==> config.mk <==
export PLATFORM = asap7
export DESIGN_NAME = mem_ctrl
export DESIGN_NICKNAME = d
export VERILOG_FILES = /design/src/rtl/mem_ctrl_pkg.sv /design/src/rtl/mem_ctrl_lane.sv /design/src/rtl/mem_ctrl.sv
export SDC_FILE = /design/constraint.sdc
export NUM_CORES = 1
export LEC_CHECK = 0
export BUFFER_PORTS_ARGS = -buffer_cell BUFx2_ASAP7_75t_R
export CAP_MARGIN = 5
export CORE_ASPECT_RATIO = 0.7
export CORE_MARGIN = 1.2
export CORE_UTILIZATION = 50
export CORNER = TC
export DETAILED_ROUTE_END_ITERATION = 8
export GPL_TIMING_DRIVEN = 0
export HOLD_SLACK_MARGIN = 5.0
export PLACE_DENSITY = 0.81
export SETUP_SLACK_MARGIN = 2.0
export SLEW_MARGIN = 20
export SYNTH_ARGS = -nofsm -noshare
export SYNTH_HDL_FRONTEND = slang
export SYNTH_SLANG_ARGS = --single-unit
==> constraint.sdc <==
# times in ps, capacitances in fF
create_clock -name clk_i -period 920 [get_ports clk_i]
set_clock_uncertainty 10 [all_clocks]
set_input_delay 184 -clock clk_i [delete_from_list [all_inputs] [get_ports clk_i]]
set_output_delay 184 -clock clk_i [all_outputs]
set_load 5 [all_outputs]
==> src/rtl/mem_ctrl_pkg.sv <==
// Shared definitions for the MEM-stage data-memory controller: op encoding,
// FSM state codes, constants and op-classification helpers.
package mem_ctrl_pkg;

  typedef enum logic [3:0] {
    MEM_NOP = 4'd0,
    MEM_LB  = 4'd1,
    MEM_LH  = 4'd2,
    MEM_LW  = 4'd3,
    MEM_LBU = 4'd4,
    MEM_LHU = 4'd5,
    MEM_SB  = 4'd6,
    MEM_SH  = 4'd7,
    MEM_SW  = 4'd8
  } mem_op_e;

  typedef enum logic {
    IDLE = 1'b0,
    BUSY = 1'b1
  } state_e;

  localparam logic [31:0] ZERO     = 32'd0;
  localparam logic [4:0]  ZERO_REG = 5'd0;

  function automatic logic op_is_load(input logic [3:0] op);
    logic r;
    case (op)
      MEM_LB, MEM_LH, MEM_LW, MEM_LBU, MEM_LHU: r = 1'b1;
      default:                                  r = 1'b0;
    endcase
    return r;
  endfunction

  function automatic logic op_is_store(input logic [3:0] op);
    logic r;
    case (op)
      MEM_SB, MEM_SH, MEM_SW: r = 1'b1;
      default:                r = 1'b0;
    endcase
    return r;
  endfunction

  // Byte ops can never be misaligned; reserved codes are not memory ops.
  function automatic logic op_misaligned(input logic [3:0] op, input logic [1:0] lo);
    logic r;
    case (op)
      MEM_LH, MEM_LHU, MEM_SH: r = lo[0];
      MEM_LW, MEM_SW:          r = (lo != 2'b00);
      default:                 r = 1'b0;
    endcase
    return r;
  endfunction

endpackage

==> src/rtl/mem_ctrl_lane.sv <==
// mem_lane_align: store-lane replication, byte-enable generation and
// load-lane extraction with sign/zero extension. Purely combinational.
module mem_lane_align
  import mem_ctrl_pkg::*;
(
  input  logic [3:0]  st_op,
  input  logic [1:0]  st_addr_lo,
  input  logic [31:0] st_data,
  output logic [3:0]  sel,
  output logic [31:0] st_wdata,
  input  logic [3:0]  ld_op,
  input  logic [1:0]  ld_addr_lo,
  input  logic [31:0] ld_rdata,
  output logic [31:0] ld_data
);

  logic [7:0]  byte_s;
  logic [15:0] half_s;

  // Byte enables and replicated store data; loads use the same-size store lanes.
  always_comb begin
    sel      = 4'b0000;
    st_wdata = st_data;
    case (st_op)
      MEM_SB, MEM_LB, MEM_LBU: begin
        sel      = 4'b0001 << st_addr_lo;
        st_wdata = {4{st_data[7:0]}};
      end
      MEM_SH, MEM_LH, MEM_LHU: begin
        sel      = 4'b0011 << {st_addr_lo[1], 1'b0};
        st_wdata = {2{st_data[15:0]}};
      end
      MEM_SW, MEM_LW: begin
        sel      = 4'b1111;
        st_wdata = st_data;
      end
      default: begin
        sel      = 4'b0000;
        st_wdata = st_data;
      end
    endcase
  end

  // Lane extraction and extension of returned read data.
  always_comb begin
    byte_s  = 8'h00;
    half_s  = 16'h0000;
    ld_data = ld_rdata;
    case (ld_addr_lo)
      2'd0:    byte_s = ld_rdata[7:0];
      2'd1:    byte_s = ld_rdata[15:8];
      2'd2:    byte_s = ld_rdata[23:16];
      2'd3:    byte_s = ld_rdata[31:24];
      default: byte_s = 8'h00;
    endcase
    if (ld_addr_lo[1]) begin
      half_s = ld_rdata[31:16];
    end else begin
      half_s = ld_rdata[15:0];
    end
    case (ld_op)
      MEM_LB:  ld_data = {{24{byte_s[7]}}, byte_s};
      MEM_LBU: ld_data = {24'h000000, byte_s};
      MEM_LH:  ld_data = {{16{half_s[15]}}, half_s};
      MEM_LHU: ld_data = {16'h0000, half_s};
      default: ld_data = ld_rdata;
    endcase
  end

endmodule

==> src/rtl/mem_ctrl.sv <==
// MEM-stage data-memory controller: one req/ack bus transaction per load or
// store, upstream stall while busy, registered write-back and error pulses.
module mem_ctrl
  import mem_ctrl_pkg::*;
#(
  parameter int TIMEOUT_CYCLES = 255,
  parameter int ADDR_W         = 32,
  parameter int DATA_W         = 32
) (
  input  logic              clk_i,
  input  logic              rst_i,
  input  logic [3:0]        mem_op_i,
  input  logic [ADDR_W-1:0] mem_addr_i,
  input  logic [DATA_W-1:0] mem_data_i,
  input  logic [4:0]        reg_waddr_i,
  input  logic              reg_we_i,
  input  logic [DATA_W-1:0] reg_wdata_i,
  output logic              stall_o,
  output logic              bus_req_o,
  output logic              bus_we_o,
  output logic [ADDR_W-1:0] bus_addr_o,
  output logic [3:0]        bus_sel_o,
  output logic [DATA_W-1:0] bus_wdata_o,
  input  logic              bus_ack_i,
  input  logic [DATA_W-1:0] bus_rdata_i,
  output logic [4:0]        reg_waddr_o,
  output logic              reg_we_o,
  output logic [DATA_W-1:0] reg_wdata_o,
  output logic              misalign_o,
  output logic              timeout_o
);

  localparam logic [7:0] TMO_LAST = 8'(TIMEOUT_CYCLES - 1);

  state_e      state_r, state_nxt_s;
  logic [7:0]  cnt_r;
  logic [3:0]  op_r;
  logic [1:0]  addr_lo_r;
  logic        is_mem_s, misalign_s, start_s, ack_s, tmo_s, stall_s;
  logic [3:0]  sel_s;
  logic [31:0] st_wdata_s, ld_data_s;

  mem_lane_align u_lane (
    .st_op      (mem_op_i),
    .st_addr_lo (mem_addr_i[1:0]),
    .st_data    (mem_data_i),
    .sel        (sel_s),
    .st_wdata   (st_wdata_s),
    .ld_op      (op_r),
    .ld_addr_lo (addr_lo_r),
    .ld_rdata   (bus_rdata_i),
    .ld_data    (ld_data_s)
  );

  // Next-state and stall decode; ack is only looked at in BUSY.
  always_comb begin
    state_nxt_s = state_r;
    is_mem_s    = op_is_load(mem_op_i) | op_is_store(mem_op_i);
    misalign_s  = is_mem_s & op_misaligned(mem_op_i, mem_addr_i[1:0]);
    start_s     = 1'b0;
    ack_s       = 1'b0;
    tmo_s       = 1'b0;
    stall_s     = 1'b0;
    case (state_r)
      IDLE: begin
        if (is_mem_s && !misalign_s) begin
          start_s     = 1'b1;
          stall_s     = 1'b1;
          state_nxt_s = BUSY;
        end else begin
          state_nxt_s = IDLE;
        end
      end
      BUSY: begin
        if (bus_ack_i) begin
          ack_s       = 1'b1;
          state_nxt_s = IDLE;
        end else if (cnt_r == TMO_LAST) begin
          tmo_s       = 1'b1;
          state_nxt_s = IDLE;
        end else begin
          stall_s     = 1'b1;
        end
      end
      default: state_nxt_s = IDLE;
    endcase
    // Reset releases the pipeline immediately, even with a memory op presented.
    stall_o = stall_s & ~rst_i;
  end

  // State register and wait-cycle counter.
  always_ff @(posedge clk_i or posedge rst_i) begin
    if (rst_i) begin
      state_r <= IDLE;
      cnt_r   <= 8'd0;
    end else begin
      state_r <= state_nxt_s;
      if (state_r == BUSY && !ack_s && !tmo_s) begin
        cnt_r <= cnt_r + 8'd1;
      end else begin
        cnt_r <= 8'd0;
      end
    end
  end

  // Bus-side and write-back registers.
  always_ff @(posedge clk_i or posedge rst_i) begin
    if (rst_i) begin
      bus_req_o   <= 1'b0;
      bus_we_o    <= 1'b0;
      bus_addr_o  <= '0;
      bus_sel_o   <= 4'b0000;
      bus_wdata_o <= '0;
      reg_waddr_o <= ZERO_REG;
      reg_we_o    <= 1'b0;
      reg_wdata_o <= ZERO;
      misalign_o  <= 1'b0;
      timeout_o   <= 1'b0;
      op_r        <= MEM_NOP;
      addr_lo_r   <= 2'b00;
    end else begin
      misalign_o <= 1'b0;
      timeout_o  <= 1'b0;
      case (state_r)
        IDLE: begin
          reg_waddr_o <= reg_waddr_i;
          if (start_s) begin
            bus_req_o   <= 1'b1;
            bus_we_o    <= op_is_store(mem_op_i);
            bus_addr_o  <= {mem_addr_i[ADDR_W-1:2], 2'b00};
            bus_sel_o   <= sel_s;
            bus_wdata_o <= st_wdata_s;
            op_r        <= mem_op_i;
            addr_lo_r   <= mem_addr_i[1:0];
            reg_we_o    <= 1'b0;
            reg_wdata_o <= ZERO;
          end else if (misalign_s) begin
            misalign_o  <= 1'b1;
            reg_we_o    <= 1'b0;
            reg_wdata_o <= ZERO;
          end else begin
            reg_we_o    <= reg_we_i;
            reg_wdata_o <= reg_wdata_i;
          end
        end
        BUSY: begin
          if (ack_s) begin
            bus_req_o   <= 1'b0;
            reg_waddr_o <= reg_waddr_i;
            if (op_is_load(op_r)) begin
              reg_we_o    <= reg_we_i;
              reg_wdata_o <= ld_data_s;
            end else begin
              reg_we_o    <= 1'b0;
              reg_wdata_o <= ZERO;
            end
          end else if (tmo_s) begin
            bus_req_o <= 1'b0;
            timeout_o <= 1'b1;
            reg_we_o  <= 1'b0;
          end else begin
            reg_we_o  <= 1'b0;
          end
        end
        default: begin
          bus_req_o <= 1'b0;
          reg_we_o  <= 1'b0;
        end
      endcase
    end
  end

endmodule

==> summary.md, run 1 <==
| Metric | Value |
|---|---|
| Critical path's slowest cell | `AO221x2` |
| HP Class | `reg2reg` |
| CP most frequent cell | `BUFx2` |
| RSZ-0062 raised after global routing | `no` |
| CTS tree | `built` |
| Die Area | `275 um^2` |
| Family with the most delay on the worst path | `compound AO/OA/AOI/OAI gates` |
| Starting Density | `51.3%` |
| Hold Fails Final Rpt | `0` |
| Final WL | `2720 um` |
| Hold Path Origin | `bus_wdata_o[11]$_DFFE_PP0P_` |
| R2R Path Start | `op_r[1]$_DFFE_PP0P_` |
| Post-CTS Hold Buffers | `0` |
| Finished Cell Area | `132 um^2` |
| Yosys warnings | `1` |
| Routed WL per cell | `2.27 um` |
| CP max stage delay | `51 ps` |
| Cells after Synth | `709` |
| Fin crit period | `635 ps` |
| Worst path cell trace | `BUFx2 -> NOR3x1 -> AO32x1 -> AO221x2 -> BUFx6f -> AO21x2 -> AND2x2 -> BUFx2` |
| Pin count of the biggest net entering global routing | `49` |
| Crit share post-route | `69.1%` |
| Yosys top cell area share | `46.5%` |
| Worst relative slew slack | `73.2%` |
| Global placement routability congestion | `0.584` |
| Final nets | `1239` |
| Layout Utilization | `67.6%` |
| Placed inst area | `127 um^2` |
| Die width | `19.3 um` |
| Fmax | `1570 MHz` |
| Deepest clock path buffer count | `2` |
| Detail Route Antenna Nets | `0` |
| Pre-antenna DRT Iters | `4` |
| R2R Path End | `reg_wdata_o[2]$_DFFE_PP0P_` |
| Setup Slack @ Placement | `288 ps` |
| Outcome | `finished clean` |
| Fin cells | `1197` |
| Proportion of layout cells with a drive suffix above 1 | `46.2%` |
| Worst skew pair latency | `83 ps` |
| Clock root cell | `BUFx4` |
| First-pass GRT wire length | `4110 um` |
| Vias in the first global route | `7646` |
| Final setup vio count | `0` |
| Area growth from synthesis to layout | `31.7%` |
| PwrDens | `5400 mW/mm^2` |
| CP Class | `in2out` |
| Clock sink total | `123` |
| Mapped Area | `100 um^2` |
| MaxCap Viol Count | `0` |
| WHS Path Cells | `1` |
| Mean Syn Cell Area | `0.142 um^2` |
| Worst Setup End Kind | `output pin` |
| Iter 0 DRT Violations | `275` |
| Worst-path fanout max | `10` |
| HPWL after detailed placement | `2150 um` |
| #FFs+latches synth | `123` |
| Critical path data required time | `726 ps` |
| Reg clk slew, reported paths | `15 ps` |
| PostCTS Resize Cnt | `0` |
| H-Tree Depth | `4` |
| Die H | `14.3 um` |
| Buf/Inv on CP | `3` |
| P_leak | `93.2 nW` |
| Netlist cell types | `33` |
| Residual DRC | `0` |
| Multi-input logic area | `42.6 um^2` |
| Seq/Total Area, Yosys | `46.5%` |
| I/O Buffers | `245` |
| CP Data Arrival Time | `441 ps` |
| CP Launch Type | `input port` |
| Cells after DPL | `1165` |
| # rows | `43` |
| Register area | `46.6 um^2` |
| GR Overflow Total | `0` |
| Gr usage total | `11.8%` |
| Worst R2R Path Depth | `5` |
| Cell taking the most area after synthesis | `DFFASRHQNx1` |
| Final Max Tran Viols | `0` |
| Via count | `8720` |
| Hold endpoint | `bus_wdata_o[11]$_DFFE_PP0P_` |
| Hold slack final | `47.0 ps` |
| # diodes | `0` |
| Filler cells | `1080` |
| Total core area | `196 um^2` |
| Flop-to-flop setup slack | `603 ps` |
| Postcts setup bufs | `0` |
| VDD IR max | `0.00236 V` |
| Pwr Total | `0.713 mW` |
| I/O pin cnt | `252` |
| Slew @ Worst Pin | `85.7 ps` |
| Total CTS buffers | `17` |
| Setup ws final | `285 ps` |
| Cells taking the most area after synthesis | `DFFASRHQNx1 (46%), AO222x2 (8.0%), AO21x1 (6.9%), OA21x2 (6.4%), INVx1 (5.8%)` |
| Detailed-route vias per instance | `7.28` |
| Setup TNS | `0 ps` |
-- registers in the layout, summed over array words and instances (netlist names) --
register / flops
bus_wdata_o: 32
reg_waddr_o: 5
misalign_o: 1
addr_lo_r: 2
bus_addr_o: 30
op_r: 4
bus_sel_o: 4
reg_wdata_o: 32
reg_we_o: 1
timeout_o: 1
cnt_r: 8
state_r: 1
bus_req_o: 1
bus_we_o: 1
-- placed cells by master, fill, tap and decap left out, types with 4 or more instances in the layout --
master and n:
OA211x2 4, NOR2x1 7, NAND2x1 33, INVx1 133
DFFASRHQNx1 123, XOR2x2 4, BUFx3 8, TIEHIx1 123
AO21x1 79, BUFx6f 8, INVx5 4, AO222x2 46
AO221x1 29, OA21x2 63, AOI21x1 18, AND2x2 40
OR3x1 7, OR2x2 11, OAI21x1 4, INVx6 4
BUFx2 288, AND3x1 13, BUFx10 16, AND4x1 18
-- routing by layer --
metal	global-route usage [%]	share of wire [%]	wire length (um)	up-vias
M1	-	-	-	3119
M2	29.3	36	977	4553
M3	19.4	41	1110	872
M4	5.48	17	461	176
M5	4.76	6.1	167	0
M6	0	0	0	0
M7	0	0	0	-
-- Yosys cell counts, drive strengths merged --
library cell    n
XNOR2           1
AO222          46
AND3           13
XOR2            4
AO21           80
OR3             7
AND4           18
BUF            60
DFFASRHQN     123
AO32            3
INV           134
AO221          30
OA21           63
OAI21           4
OR2            11
AND2           40
NOR3            1
OR4             3
TIEHI           1
OR5             1
OA211           4
TIELO           1
OAI22           1
AOI21          18
NAND2          34
NOR2            8
-- where the power goes --
group,switching (mW),internal [mW]
sequential,0.0171,0.197
clock,0.0763,0.0885
combinational,0.193,0.141
-- how the worst max path moves through the flow --
stage / cells past startpoint / slack (ps) / from / end
after floorplan: 2 / 93 / rst_i / stall_o
after global placement: 4 / -56 / rst_i / stall_o
after detailed placement: 8 / 288 / mem_op_i[1] / stall_o
after CTS: 8 / 288 / mem_op_i[1] / stall_o
after global routing: 8 / 279 / mem_op_i[1] / stall_o
final: 8 / 285 / mem_op_i[1] / stall_o
-- kinds of logic after synthesis --
| group | synth area share, % |
|---|---|
| buffers and inverters | 10.9 |
| and+or+nand+nor | 12.4 |
| AOI/OAI and AO/OA | 29.3 |
| DFF | 46.5 |
| other | 0.0872 |
| xor gates and xnor gates | 0.799 |
-- final cells by class --
type                            instances  share of cell area [%]
Sequential cell                       123                    35.3
Clock inverter                         14                    1.22
Multi-Input combinational cell        390                    32.3
Tap cell                               86                    1.90
Inverter                              134                    4.47
Timing Repair Buffer                  247                    14.2
Buffer                                 60                    3.87
Clock buffer                           18                    2.68
Tie cell                              125                    4.14
(Power assumes the default switching activity.)
==> inputs of run 2 (changes only) <==
Settings changed: CORE_UTILIZATION 50 to 48.
Clock period 920 ps to 553 ps, I/O delays scaled along.
==> summary.md, run 2 (synthesis gave the netlist of run 1 again) <==
| Metric | Value |
|---|---|
| Worst relative slew slack | `68.5% (-4.7 points)` |
| CP Launch Type | `flop` |
| Register area | `46.6 um^2 (unchanged)` |
| Multi-input logic area | `42.6 um^2 (unchanged)` |
| Flop-to-flop setup slack | `240 ps (-363 ps)` |
| M3 Track Usage GR | `20.0% (+0.64 points)` |
| Top Registers | `bus_wdata_o x32, reg_wdata_o x32, bus_addr_o x30` |
| Worst R2R Path Depth | `5 (unchanged)` |
| Worst Setup SP | `cnt_r[1]$_DFF_PP0_` |
| Fin crit period | `504 ps` |
| Slew @ Worst Pin | `101 ps (+15.1 ps)` |
| CP max stage delay | `76 ps (+25 ps)` |
| HP Class | `in2reg` |
| R2R Path End | `reg_wdata_o[1]$_DFFE_PP0P_` |
| Final WL | `2820 um (+3.7%)` |
| MaxCap Viol Count | `0 (unchanged)` |
| Die width | `19.7 um (+1.8%)` |
| Setup TNS | `0 ps (unchanged)` |
| Crit share post-route | `91.1%` |
| Postcts setup bufs | `0 (unchanged)` |
| Final setup vio count | `0 (unchanged)` |
| Gr usage total | `11.9% (+0.089 points)` |
| M2 Usage GRT | `29.9% (+0.62 points)` |
| Routed WL per cell | `2.35 um (+3.5%)` |
| VDD IR max | `0.00302 V (+28%)` |
| I/O pin cnt | `252 (unchanged)` |
| Total CTS buffers | `17 (unchanged)` |
| Proportion of layout cells with a drive suffix above 1 | `46.2% (unchanged)` |
| Grt peak-use layer | `M2` |
| Commonest non-fill, non-tap cell in the layout | `BUFx2` |
| Setup Slack @ Placement | `67.8 ps (-220 ps)` |
| Residual DRC | `0 (unchanged)` |
| Pre-antenna DRT Iters | `4 (unchanged)` |
| Final nets | `1239 (unchanged)` |
| Reg clk slew, reported paths | `15 ps (about the same)` |
| DR WL M3 | `1160 um (+4.4%)` |
| Vias in the first global route | `7917 (+3.5%)` |
| Wl on M2 | `1020 um (+4.2%)` |
| PwrDens | `8980 mW/mm^2 (+66%)` |
| Filler cells | `1172 (+8.5%)` |
| # diodes | `0 (unchanged)` |
| CP Data Arrival Time | `383 ps (-58 ps)` |
| GR Overflow Total | `0 (unchanged)` |
| Clock sink total | `123 (unchanged)` |
| Area growth from synthesis to layout | `32.0%` |
| CP most frequent cell | `AND2x2` |
| Grt M4 use | `4.59% (-0.89 points)` |
| R2R Path Start | `op_r[1]$_DFFE_PP0P_` |
| PostCTS Resize Cnt | `0 (unchanged)` |
| Worst skew pair latency | `85 ps (+2 ps)` |
| Post-CTS Hold Buffers | `0 (unchanged)` |
| Setup ws final | `49.0 ps (-236 ps)` |
| Global placement routability congestion | `0.586 (+0.46%)` |
| Detail Route Antenna Nets | `0 (unchanged)` |
| Critical path data required time | `432 ps (-294 ps)` |
| Iter 0 DRT Violations | `272 (-1.1%)` |
| Detailed-route vias per instance | `7.30 (+0.26%)` |
| Worst Setup End Kind | `output pin` |
| Via count | `8757 (+0.42%)` |
| P_leak | `93.2 nW (about the same)` |
| Routed length on M4 | `474 um (+2.8%)` |
| Hold Fails Final Rpt | `0 (unchanged)` |
| Pwr Total | `1.19 mW (+67%)` |
| Die H | `14.5 um (+1.7%)` |
| RSZ-0062 raised after global routing | `no` |
| Die Area | `285 um^2 (+3.5%)` |
| Layout Utilization | `64.7% (-2.9 points)` |
| Fmax | `1980 MHz` |
| CP Capture Point | `stall_o` |
| First-pass GRT wire length | `4260 um (+3.7%)` |
| Pin count of the biggest net entering global routing | `47 (-4.1%)` |
| Hold slack final | `32.4 ps (-14.6 ps)` |
| H-Tree Depth | `4 (unchanged)` |
| Worst path cell trace | `OR4x1 -> OR5x1 -> AND2x2 -> AO21x2 -> AND2x2 -> BUFx2` |
| Most frequent cells in the layout | `BUFx2 (290), INVx1 (133), DFFASRHQNx1 (123), TIEHIx1 (123), AO21x1 (79)` |
| # rows | `44 (+2.3%)` |
| Outcome | `finished clean` |
| I/O Buffers | `245 (unchanged)` |
| Final Max Tran Viols | `0 (unchanged)` |
| Clock root cell | `BUFx4` |
| Critical path's slowest cell | `DFFASRHQNx1` |
| Worst-path fanout max | `8 (-2)` |
| Starting Density | `49.0% (-2.3 points)` |
| Deepest clock path buffer count | `2 (unchanged)` |
| HPWL after detailed placement | `2220 um (+3.7%)` |
| CP Class | `reg2out` |
| Total core area | `205 um^2 (+4.6%)` |
| CTS tree | `built` |
==> run 2: through the flow <==
| step | instance area [um^2] | cells |
|---|---|---|
| 4_1_cts | 132 | 1199 |
| 2_1_floorplan | 106 | 832 |
| 3_5_place_dp | 127 | 1167 |
| 6_report | 132 | 1199 |
| 5_1_grt | 132 | 1199 |
| 3_3_place_gp | 126 | 1165 |
==> run 2: final cells by class <==
class	count	area share, %
tie cells	125	4.13
clock buffers	21	2.94
flip-flops and latches	123	35.2
inverters	134	4.46
clock inverters	11	1.09
plain buffers	60	3.87
well taps	88	1.94
multi-input cells	390	32.2
repair buffers	247	14.2
==> run 2: worst min path at each step <==
stage	startpoint	end	depth (start not counted)
after floorplan	bus_wdata_o[10]$_DFFE_PP0P_	bus_wdata_o[10]$_DFFE_PP0P_	1
after global placement	bus_wdata_o[18]$_DFFE_PP0P_	bus_wdata_o[18]$_DFFE_PP0P_	1
after detailed placement	bus_wdata_o[18]$_DFFE_PP0P_	bus_wdata_o[18]$_DFFE_PP0P_	1
after CTS	reg_we_i	reg_we_o$_DFF_PP0_	2
after global routing	reg_we_i	reg_we_o$_DFF_PP0_	2
final	reg_we_i	reg_we_o$_DFF_PP0_	2
==> run 2: critical path: cells and delay by family, from the launching register on <==
kind                   cells  cell delay (ps)
AO/OA/AOI/OAI              1               31
buffers and inverters      1               27
flip-flops                 1               76
AND/OR/NAND/NOR            4              164
==> run 2: per-layer routing <==
layer / up-vias / share of wire [%]
M4: 167 / 17
M5: 0 / 5.8
M2: 4613 / 36
M7: - / 0
M3: 858 / 41
M1: 3119 / -
M6: 0 / 0
==> run 2: where the power goes <==
| group | internal (mW) | switching (mW) |
|---|---|---|
| Clock | 0.154 | 0.120 |
| Combinational | 0.234 | 0.324 |
| Sequential | 0.328 | 0.0286 |
| Total | 0.716 | 0.472 |
==> inputs of run 3 (changes only) <==
Settings changed: CORE_ASPECT_RATIO 0.7 to 0.5.
==> summary.md, run 3 (synthesis gave the netlist of run 1 again) <==
| Metric | Value |
|---|---|
| Outcome | `finished clean` |
| Total CTS buffers | `17 (unchanged)` |
| Final WL | `2810 um (about the same)` |
| Commonest non-fill, non-tap cell in the layout | `BUFx2` |
| Buf/Inv on CP | `1 (unchanged)` |
| Global placement routability congestion | `0.590 (+0.68%)` |
| Worst-path fanout max | `8 (unchanged)` |
| CP most frequent cell | `AND2x2` |
| Fmax | `2000 MHz (+0.62%)` |
| Gr usage total | `11.6% (-0.26 points)` |
| PostCTS Resize Cnt | `0 (unchanged)` |
| Detail Route Antenna Nets | `0 (unchanged)` |
| Proportion of layout cells with a drive suffix above 1 | `46.1% (-0.048 points)` |
| Routed length on M4 | `385 um (-19%)` |
| First-pass GRT wire length | `4300 um (+0.96%)` |
| RSZ-0062 raised after global routing | `no` |
| Clock sink total | `123 (unchanged)` |
| MaxCap Viol Count | `0 (unchanged)` |
| Worst skew pair latency | `82 ps (-2 ps)` |
| Reg clk slew, reported paths | `14 ps (-2 ps)` |
| I/O Buffers | `245 (unchanged)` |
| Placed inst area | `127 um^2 (-0.32%)` |
| Worst R2R Path Depth | `6 (+1)` |
| Final nets | `1239 (unchanged)` |
| Critical path data required time | `432 ps (about the same)` |
| Deepest clock path buffer count | `2 (unchanged)` |
| Clock root cell | `BUFx4` |
| CP Launch Type | `flop` |
| Via count | `8777 (+0.23%)` |
| Worst Setup End Kind | `output pin` |
| H-Tree Depth | `4 (unchanged)` |
| GR Overflow Total | `0 (unchanged)` |
| Critical path's slowest cell | `DFFASRHQNx1` |
| Residual DRC | `0 (unchanged)` |
| Post-CTS Hold Buffers | `0 (unchanged)` |
| Filler cells | `1049 (-10%)` |
| Top Registers | `bus_wdata_o x32, reg_wdata_o x32, bus_addr_o x30` |
| Vias in the first global route | `8085 (+2.1%)` |
| Cells after DPL | `1153 (-1.2%)` |
| # diodes | `0 (unchanged)` |
| Final Max Tran Viols | `0 (unchanged)` |
| Starting Density | `49.3% (+0.31 points)` |
| PwrDens | `9140 mW/mm^2 (+1.8%)` |
| CP max stage delay | `77 ps (about the same)` |
| HPWL after detailed placement | `2240 um (+0.50%)` |
| Worst relative slew slack | `68.0% (-0.52 points)` |
| Pin count of the biggest net entering global routing | `47 (unchanged)` |
| Family with the most delay on the worst path | `simple AND/OR/NAND/NOR gates` |
| Die width | `22.8 um (+16%)` |
| Final setup vio count | `0 (unchanged)` |
| VDD IR max | `0.00274 V (-9.4%)` |
| DR WL M3 | `1280 um (+10%)` |
| Area growth from synthesis to layout | `31.5%` |
| Detailed-route vias per instance | `7.41 (+1.5%)` |
| Pwr Total | `1.21 mW (+1.4%)` |
| Fin cells | `1184 (-1.3%)` |
| P_leak | `93.8 nW (+0.70%)` |
| HP Class | `in2reg` |
| Fin crit period | `501 ps (-3.11 ps)` |
| Wl on M2 | `958 um (-5.9%)` |
| # rows | `37 (-16%)` |
| Hold Fails Final Rpt | `0 (unchanged)` |
| Register area | `46.6 um^2 (unchanged)` |
| CP Data Arrival Time | `380 ps (-3 ps)` |
| Pre-antenna DRT Iters | `4 (unchanged)` |
| CP Class | `reg2out` |
| I/O pin cnt | `252 (unchanged)` |
| CTS tree | `built` |
| WHS Path Cells | `2 (unchanged)` |
| Crit share post-route | `90.6% (-0.56 points)` |
| Postcts setup bufs | `0 (unchanged)` |
| Iter 0 DRT Violations | `304 (+12%)` |
| Total core area | `203 um^2 (-0.62%)` |
| Slew @ Worst Pin | `102 ps (+1.67 ps)` |
| Die Area | `288 um^2 (+1.1%)` |
| Layout Utilization | `64.9% (+0.17 points)` |
| Most frequent cells in the layout | `BUFx2 (292), INVx1 (133), DFFASRHQNx1 (123), TIEHIx1 (123), AO21x1 (79)` |
| Routed WL per cell | `2.38 um (+1.2%)` |
| Die H | `12.6 um (-13%)` |
| Multi-input logic area | `42.6 um^2 (unchanged)` |
| Stages on worst setup path | `6 (unchanged)` |
| Finished Cell Area | `132 um^2 (-0.35%)` |
| Worst path cell trace | `OR4x1 -> OR5x1 -> AND2x2 -> AO21x2 -> AND2x2 -> BUFx2` |
-- run 3: cell types whose count changed in the layout (fill, tap and decap cells not counted), sizes merged --
cell     previous run  this run
BUF               328       335
INV               143       137
CKINVDC             2         0
-- run 3: final timing paths --
check                      slack [ps]                   startpoint                          end
max                                52           cnt_r[1]$_DFF_PP0_                      stall_o
min                                35                     reg_we_i           reg_we_o$_DFF_PP0_
max reg2reg                       235          op_r[1]$_DFFE_PP0P_  reg_wdata_o[31]$_DFFE_PP0P_
min reg2reg                        47  bus_wdata_o[21]$_DFFE_PP0P_  bus_wdata_o[21]$_DFFE_PP0P_
max in group asynchronous         358                        rst_i   bus_wdata_o[6]$_DFFE_PP0P_
min in group asynchronous          37                        rst_i   reg_waddr_o[0]$_DFFE_PP0P_
-- run 3: worst register-to-register path: stages (launching register included) --
cell	delay (ps)
DFFASRHQNx1	78
INVx1	32
OR3x1	37
OAI22x1	31
BUFx2	43
AO221x1	40
AO222x2	28
-- run 3: area by class of cell --
type | instances | area share (%)
buffer | 60 | 3.88
clock buffer | 28 | 3.81
clock inverter | 3 | 0.188
inverter | 134 | 4.48
multi-input combinational | 390 | 32.3
sequential | 123 | 35.3
tap | 74 | 1.64
tie | 125 | 4.14
timing repair buffer | 247 | 14.2
-- run 3: routing by layer --
layer	vias up	global-route usage, %	part of all wire [%]
M1	3118	-	-
M2	4615	26.3	34
M3	841	21.8	45
M4	203	4.04	14
M5	0	5.12	6.8
M6	0	0	0
M7	-	0	0
-- run 3: where the power goes --
group,switching [mW],internal [mW],leakage (nW)
Clock,0.107,0.185,7.60
Combinational,0.321,0.234,64.6
Sequential,0.0292,0.328,21.6
-- run 3: per-stage QoR --
step	setup TNS [ps]	setup WS, ps	hold slack (ps)
finish	0	52.1	34.9
global route	0	40.8	29.0
CTS	0	51.2	31.3
detailed placement	0	70.3	48.1
global placement	-8.94	-8.94	47.9
floorplan	0	76.2	46.2
